File: src/rtl/mips_mem_pkg.sv
// Shared definitions for the MEM-stage data-bus controller: opcodes, FSM states
// and the lane/alignment helpers used by both the controller and its aligner.
package mips_mem_pkg;

  localparam int unsigned DATA_W = 32;
  localparam int unsigned OP_W   = 6;
  localparam int unsigned BE_W   = 4;

  localparam logic [OP_W-1:0] OP_LB  = 6'h20;
  localparam logic [OP_W-1:0] OP_LH  = 6'h21;
  localparam logic [OP_W-1:0] OP_LWL = 6'h22;
  localparam logic [OP_W-1:0] OP_LW  = 6'h23;
  localparam logic [OP_W-1:0] OP_LBU = 6'h24;
  localparam logic [OP_W-1:0] OP_LHU = 6'h25;
  localparam logic [OP_W-1:0] OP_LWR = 6'h26;
  localparam logic [OP_W-1:0] OP_SB  = 6'h28;
  localparam logic [OP_W-1:0] OP_SH  = 6'h29;
  localparam logic [OP_W-1:0] OP_SW  = 6'h2B;

  typedef enum logic [1:0] {
    IDLE = 2'd0,
    REQ  = 2'd1,
    DONE = 2'd2
  } state_t;

  // Unknown opcodes under a load/store flag degrade to a full-word access.
  function automatic logic [OP_W-1:0] normalize_op(input logic is_load,
                                                   input logic [OP_W-1:0] op);
    logic [OP_W-1:0] res;
    res = is_load ? OP_LW : OP_SW;
    if (is_load) begin
      case (op)
        OP_LB, OP_LH, OP_LWL, OP_LW, OP_LBU, OP_LHU, OP_LWR: res = op;
        default: res = OP_LW;
      endcase
    end else begin
      case (op)
        OP_SB, OP_SH, OP_SW: res = op;
        default: res = OP_SW;
      endcase
    end
    return res;
  endfunction

  function automatic logic misaligned(input logic [OP_W-1:0] op, input logic [1:0] a);
    logic res;
    res = 1'b0;
    case (op)
      OP_LH, OP_LHU, OP_SH: res = a[0];
      OP_LW, OP_SW:         res = (a != 2'd0);
      default:              res = 1'b0;
    endcase
    return res;
  endfunction

  function automatic logic [BE_W-1:0] lane_mask(input logic [OP_W-1:0] op, input logic [1:0] a);
    logic [BE_W-1:0] res;
    res = 4'b1111;
    case (op)
      OP_SB:   res = 4'b0001 << a;
      OP_SH:   res = a[1] ? 4'b1100 : 4'b0011;
      default: res = 4'b1111;
    endcase
    return res;
  endfunction

  function automatic logic [DATA_W-1:0] store_lanes(input logic [OP_W-1:0] op,
                                                    input logic [DATA_W-1:0] rt);
    logic [DATA_W-1:0] res;
    res = rt;
    case (op)
      OP_SB:   res = {4{rt[7:0]}};
      OP_SH:   res = {2{rt[15:0]}};
      default: res = rt;
    endcase
    return res;
  endfunction

endpackage

File: src/rtl/load_data_aligner.sv
// Combinational load formatter: byte/halfword extraction with sign or zero
// extension, and the unaligned lwl/lwr merge with the old register value.
module load_data_aligner
  import mips_mem_pkg::*;
(
  input  logic [DATA_W-1:0] d,
  input  logic [DATA_W-1:0] rt,
  input  logic [OP_W-1:0]   op,
  input  logic [1:0]        a,
  output logic [DATA_W-1:0] result
);

  logic [7:0]  sel_byte;
  logic [15:0] sel_half;
  logic [4:0]  lwl_shift;
  logic [4:0]  lwr_shift;

  assign sel_byte  = d[{a, 3'b000} +: 8];
  assign sel_half  = d[{a[1], 4'b0000} +: 16];
  // 8*(3-a) is simply the inverted offset scaled to bytes.
  assign lwl_shift = {~a, 3'b000};
  assign lwr_shift = {a, 3'b000};

  always_comb begin
    result = d;
    case (op)
      OP_LB:   result = {{24{sel_byte[7]}}, sel_byte};
      OP_LBU:  result = {24'h0, sel_byte};
      OP_LH:   result = {{16{sel_half[15]}}, sel_half};
      OP_LHU:  result = {16'h0, sel_half};
      OP_LWL:  result = (d << lwl_shift) | (rt & ~(32'hFFFF_FFFF << lwl_shift));
      OP_LWR:  result = (d >> lwr_shift) | (rt & ~(32'hFFFF_FFFF >> lwr_shift));
      default: result = d;
    endcase
  end

endmodule

File: src/rtl/memory_access_stage.sv
// MEM-stage controller: issues one Avalon-MM read or write per load/store,
// stalls the pipeline until it completes, and returns the formatted load data.
module memory_access_stage
  import mips_mem_pkg::*;
#(
  parameter int unsigned WAIT_TIMEOUT  = 0,
  parameter int unsigned TIMEOUT_WIDTH = 16
) (
  input  logic              clk,
  input  logic              reset,
  input  logic              memory_to_register_memory,
  input  logic              memory_write_memory,
  input  logic [OP_W-1:0]   op_memory,
  input  logic [DATA_W-1:0] ALU_output_memory,
  input  logic [DATA_W-1:0] write_data_memory,
  output logic [DATA_W-1:0] avm_address,
  output logic              avm_read,
  output logic              avm_write,
  output logic [BE_W-1:0]   avm_byteenable,
  output logic [DATA_W-1:0] avm_writedata,
  input  logic [DATA_W-1:0] avm_readdata,
  input  logic              avm_waitrequest,
  output logic [DATA_W-1:0] read_data_memory,
  output logic              memory_stall,
  output logic              address_error,
  output logic              bus_timeout
);

  localparam logic [TIMEOUT_WIDTH-1:0] TIMEOUT_LIMIT = TIMEOUT_WIDTH'(WAIT_TIMEOUT);
  localparam logic [TIMEOUT_WIDTH-1:0] COUNT_MAX     = '1;

  state_t                   state;
  logic [OP_W-1:0]          op_q;
  logic [1:0]               a_q;
  logic [DATA_W-1:0]        rt_q;
  logic [TIMEOUT_WIDTH-1:0] wait_cnt;
  logic [TIMEOUT_WIDTH-1:0] wait_next;
  logic                     pending;
  logic                     timeout_hit;
  logic [OP_W-1:0]          op_eff;
  logic [1:0]               a;
  logic [DATA_W-1:0]        load_result;

  assign pending      = memory_to_register_memory | memory_write_memory;
  assign a            = ALU_output_memory[1:0];
  assign op_eff       = normalize_op(memory_to_register_memory, op_memory);
  assign memory_stall = pending && (state != DONE);
  assign wait_next    = (wait_cnt == COUNT_MAX) ? wait_cnt : wait_cnt + TIMEOUT_WIDTH'(1);
  assign timeout_hit  = (WAIT_TIMEOUT != 0) && (wait_next >= TIMEOUT_LIMIT);

  load_data_aligner u_aligner (
    .d      (avm_readdata),
    .rt     (rt_q),
    .op     (op_q),
    .a      (a_q),
    .result (load_result)
  );

  // Access sequencer; the pipeline advances on the edge that leaves DONE.
  always_ff @(posedge clk or posedge reset) begin
    if (reset) begin
      state            <= IDLE;
      op_q             <= '0;
      a_q              <= '0;
      rt_q             <= '0;
      wait_cnt         <= '0;
      avm_address      <= '0;
      avm_read         <= 1'b0;
      avm_write        <= 1'b0;
      avm_byteenable   <= '0;
      avm_writedata    <= '0;
      read_data_memory <= '0;
      address_error    <= 1'b0;
      bus_timeout      <= 1'b0;
    end else begin
      case (state)
        IDLE: begin
          if (pending) begin
            op_q     <= op_eff;
            a_q      <= a;
            rt_q     <= write_data_memory;
            wait_cnt <= '0;
            if (misaligned(op_eff, a)) begin
              state            <= DONE;
              address_error    <= 1'b1;
              read_data_memory <= '0;
            end else begin
              state          <= REQ;
              avm_address    <= {ALU_output_memory[DATA_W-1:2], 2'b00};
              avm_read       <= memory_to_register_memory;
              avm_write      <= ~memory_to_register_memory;
              avm_byteenable <= lane_mask(op_eff, a);
              if (!memory_to_register_memory) begin
                avm_writedata <= store_lanes(op_eff, write_data_memory);
              end
            end
          end
        end
        REQ: begin
          if (!avm_waitrequest) begin
            avm_read  <= 1'b0;
            avm_write <= 1'b0;
            if (avm_read) begin
              read_data_memory <= load_result;
            end
            state <= DONE;
          end else if (timeout_hit) begin
            avm_read         <= 1'b0;
            avm_write        <= 1'b0;
            bus_timeout      <= 1'b1;
            read_data_memory <= '0;
            state            <= DONE;
          end else begin
            wait_cnt <= wait_next;
          end
        end
        DONE: begin
          address_error <= 1'b0;
          bus_timeout   <= 1'b0;
          state         <= IDLE;
        end
        default: state <= IDLE;
      endcase
    end
  end

endmodule

File: config.mk
export PLATFORM = ihp-sg13g2
export DESIGN_NAME = memory_access_stage
export DESIGN_NICKNAME = d
export VERILOG_FILES = /design/src/rtl/mips_mem_pkg.sv /design/src/rtl/load_data_aligner.sv /design/src/rtl/memory_access_stage.sv
export SDC_FILE = /design/constraint.sdc
export NUM_CORES = 1
export LEC_CHECK = 0
export BUFFER_PORTS_ARGS = -buffer_cell sg13g2_buf_2
export CAP_MARGIN = 20
export CORE_ASPECT_RATIO = 1.75
export CORE_MARGIN = 20
export CORE_UTILIZATION = 55
export DETAILED_ROUTE_END_ITERATION = 6
export PLACE_DENSITY = 0.82
export SYNTH_ARGS = -nofsm -noshare
export SYNTH_HDL_FRONTEND = slang
export SYNTH_SLANG_ARGS = --single-unit
File: constraint.sdc
create_clock -name clk -period 4 [get_ports clk]
set_input_delay 0.4 -clock clk [delete_from_list [all_inputs] [get_ports clk]]
set_output_delay 0.4 -clock clk [all_outputs]
set_load 0.02 [all_outputs]
==> results <==
- The run finished, with violations left.
- The final reports fail on fanout limit.
- For the final database, setup skew stands at 0.00601 ns.
- The fraction of layout instances using a drive strength above 1 is 27.1%.
- The HPWL after detailed placement is 27700 um.
- The setup TNS is 0 ns.
- The maximum number of pins on one net before global-route repair is 17.
- Once the floorplan was initialized, standard cells occupied 56.8% of the core.
- sg13g2_mux2_1 is the most common cell in the netlist.
- The reported max-cap violation count is 0.
- The depth of the worst register-to-register path is 9.
- The worst hold path passes through 2 cells.
- The setup slack of the worst register-to-register path is 1.92 ns.
- The first-pass detailed-route iteration total is 4.
- The commonest register cell after synthesis is sg13g2_dfrbpq_1.
- Setup repair after global routing left no endpoint under its margin.
- The horizontal extent of the die is 164 um.
- For this block, the via count after detailed routing is 6776.
- The number of setup violations in the final report is 0.
- The H-tree was split into 5 levels.
- The total number of tap cells is 0.
- During I/O placement, the number of pins put on the boundary was 212.
- From synthesis to final layout, the design area changed by 19.9%.
- Summed over all layers, the global routing overflow is 0.
- Ranked by instance count, the synthesized netlist is headed by sg13g2_mux2_1 (155), sg13g2_dfrbpq_1 (142), sg13g2_a21oi_1 (38).
- The top cell type by total area after synthesis is sg13g2_dfrbpq_1.
- The count of yosys warnings during synthesis is 1.
- The total number of nets in the final design is 1095.
- Dividing the detail-routed wire length by the instance count gives 35.2 um.
- Based on the critical path, the design can be clocked at up to 0.481 GHz.
- The share of Yosys cell area claimed by the top area cell type is 46.7%.
- The sum of Metal4 wire segment lengths after detailed routing is 2080 um.
- In this run the standard cell core region covers 26200 um2.
- In this run, the number of DRC markers left after iteration 0 of detailed routing was 443.
- The highest net fanout along the worst path is 8.
- The count of mapped cells out of synthesis is 723.
- By area the synthesized netlist is led by sg13g2_dfrbpq_1 (47%), sg13g2_mux2_1 (19%), sg13g2_mux4_1 (4.9%).
- The post-CTS resize count is 0.
- TritonCTS built the clock tree.
- The worst hold path begins at ALU_output_memory[2].
- The clock sink total is 142.
- After routing the design area is 17900 um2.
- In the global route stage, overall resource usage came out at 11.0%.
- The type of element launching the critical path is a flip-flop.
- The first global-routing pass estimated 51300 um of wire.
- Once layout is complete, the utilization of the core stands at 68.1%.
- The time the final worst path needs with I/O delays and setup is 2.08 ns.
- For this design the static power due to leakage is 0.662 uW.
- The total wirelength of the detailed-routed design is 35200 um.
- The global placer's final weighted congestion is 0.577.
- The total count of hold-check failures in the final report is 0.
- The finished layout holds 1000 standard cells, fillers aside.
- The cell sitting at the root of the clock tree is a sg13g2_buf_8.
- The number of global-route vias before repair is 6802.
- The remaining number of nets flagged by the antenna check after routing is 0.
- The endpoint identified for the worst register-to-register timing path is read_data_memory[13]$_DFFE_PP0P_.
- The number of max-fanout violations in the final report came to 1.
- Across all hold checks on the routed design, the worst slack comes to 0.224 ns.
- The worst setup path is captured at a flip-flop.
- VDD sags by at most 3.53 mV.
- The post-CTS clock slew at the launch and capture registers of the worst setup and hold paths is 0.03 ns.
- The synthesized design contains 142 register bits.
- Synthesis instantiated 35 different standard cells from the library.
- The max-slew violation count is 0.
- The worst slew margin relative to its limit is 78.2%.
- The average instance in the mapped netlist occupies 20.6 um2.
- The number of placed instances, taps included, is 937.
- The cell row count is 56.
- The number of buffers created by CTS is 49.
- The actual slew at the worst max-slew pin is 0.545 ns.
- The deepest clock path buffer count is 3.
- The floorplan step defined a die boundary enclosing 42400 um2.
- Input and output buffers added on the ports amount to 208.
- The end of the worst hold path is avm_address[2]$_DFFE_PP0P_.
- The launch point of the worst reg-to-reg path is a_q[1]$_DFFE_PP0P_.
- The total length of routed Metal3 wires is 15400 um.
- In the routed design, unresolved DRC markers number 0.
- The quantity of hold-fixing buffers added after cts is 0.
- The post-synthesis instance area is 14900 um2.
- The number of fillers in the final layout is 1206.
- The fraction of the cycle the final worst path needs is 51.9%.
- Once placement finished, the instance area stood at 16300 um2.
- STA puts the critical path data required time at 4.25 ns.
- The critical path is of the flip-flop to flip-flop type.
- The worst min-delay path category is input port to flip-flop.
- The endpoint arrival time on the critical path is 2.32 ns.
- The number of vias per cell after detailed routing is 6.78.
- The critical path launch point is a_q[1]$_DFFE_PP0P_.
- The Metal2 wire length is 17700 um.
- The number of antenna violations at the first check in global routing is 0.
- In this run the power density over the cells is 338 nW/um2.
- Clock latency on the worst-skew pair, taken at its later pin, is 0.37 ns.
- The share of the Yosys chip area taken by registers is 46.7%.
- The height of the chip is 258 um.
- Buffers added to address setup during post-CTS repair amount to 0.
- The count of inserted antenna diode cells is 0.
[power by group]
group	switching, uW	internal, uW
combinational	744	803
clock	517	1190
sequential	206	2570
total	1470	4570
[metal layers]
layer | track usage [%] | vias to the layer above | part of all wire (%)
Metal5 | 0 | - | 0.020
Metal4 | 0.924 | 2 | 5.9
Metal3 | 16.6 | 249 | 44
Metal2 | 27.6 | 3242 | 50
Metal1 | - | 3283 | -
[cell families after synthesis]
| kind of cell | after synthesis | synth area share [%] |
|---|---|---|
| other | 1 | 0.0487 |
| buffers and inverters | 103 | 8.36 |
| AO/OA/AOI/OAI | 121 | 9.20 |
| AND/OR/NAND/NOR | 182 | 11.9 |
| multiplexers | 174 | 23.7 |
| flip-flops | 142 | 46.7 |
[worst max path at each step]
stage,endpoint,cells after the start
after floorplan,a_q[0]$_DFFE_PP0P_,1
after global placement,avm_writedata[13]$_DFFE_PP0P_,8
after detailed placement,avm_writedata[12]$_DFFE_PP0P_,8
after CTS,read_data_memory[14]$_DFFE_PP0P_,9
after global routing,read_data_memory[14]$_DFFE_PP0P_,9
final,read_data_memory[13]$_DFFE_PP0P_,9
[registers in the layout, indices dropped and copies added, names as in the netlist]
name,cells
avm_writedata,32
avm_byteenable,4
avm_read,1
address_error,1
a_q,2
avm_write,1
op_q,5
state,2
avm_address,30
rt_q,32
read_data_memory,32
[cell type report]
| cell class | count | area [um2] | area share [%] |
|---|---|---|---|
| sequential | 142 | 6960 | 38.9 |
| multi-input combinational | 477 | 6680 | 37.4 |
| timing repair buffer | 290 | 2480 | 13.9 |
| clock buffer | 49 | 1500 | 8.42 |
| inverter | 25 | 136 | 0.762 |
| clock inverter | 14 | 76.2 | 0.427 |
| tie | 3 | 21.8 | 0.122 |
[placed cells by master (no fill, tap or decap), types with 20 or more instances in the layout]
cell	n
sg13g2_buf_2	209
sg13g2_mux2_1	155
sg13g2_dfrbpq_1	142
sg13g2_buf_1	81
sg13g2_inv_1	39
sg13g2_a21oi_1	38
sg13g2_a21o_1	35
sg13g2_buf_8	33
sg13g2_nand2b_1	30
sg13g2_nand2_1	27
sg13g2_a221oi_1	20
[per-stage QoR]
stage | total power, uW | setup slack, ns
floorplan | 3850 | 0.970
global placement | 4280 | 1.89
detailed placement | 4320 | 1.80
CTS | 6050 | 1.97
global route | 6250 | 1.82
finish | 6030 | 1.92
[critical path, cell delays in order, from the launching register on]
cell	delay, ns
sg13g2_dfrbpq_1	0.22
sg13g2_buf_1	0.18
sg13g2_buf_1	0.21
sg13g2_buf_1	0.21
sg13g2_buf_1	0.24
sg13g2_buf_1	0.25
sg13g2_mux2_1	0.21
sg13g2_a22oi_1	0.10
sg13g2_nand4_1	0.18
sg13g2_a21o_1	0.16
Note: power is estimated with default switching activity, not from simulation.
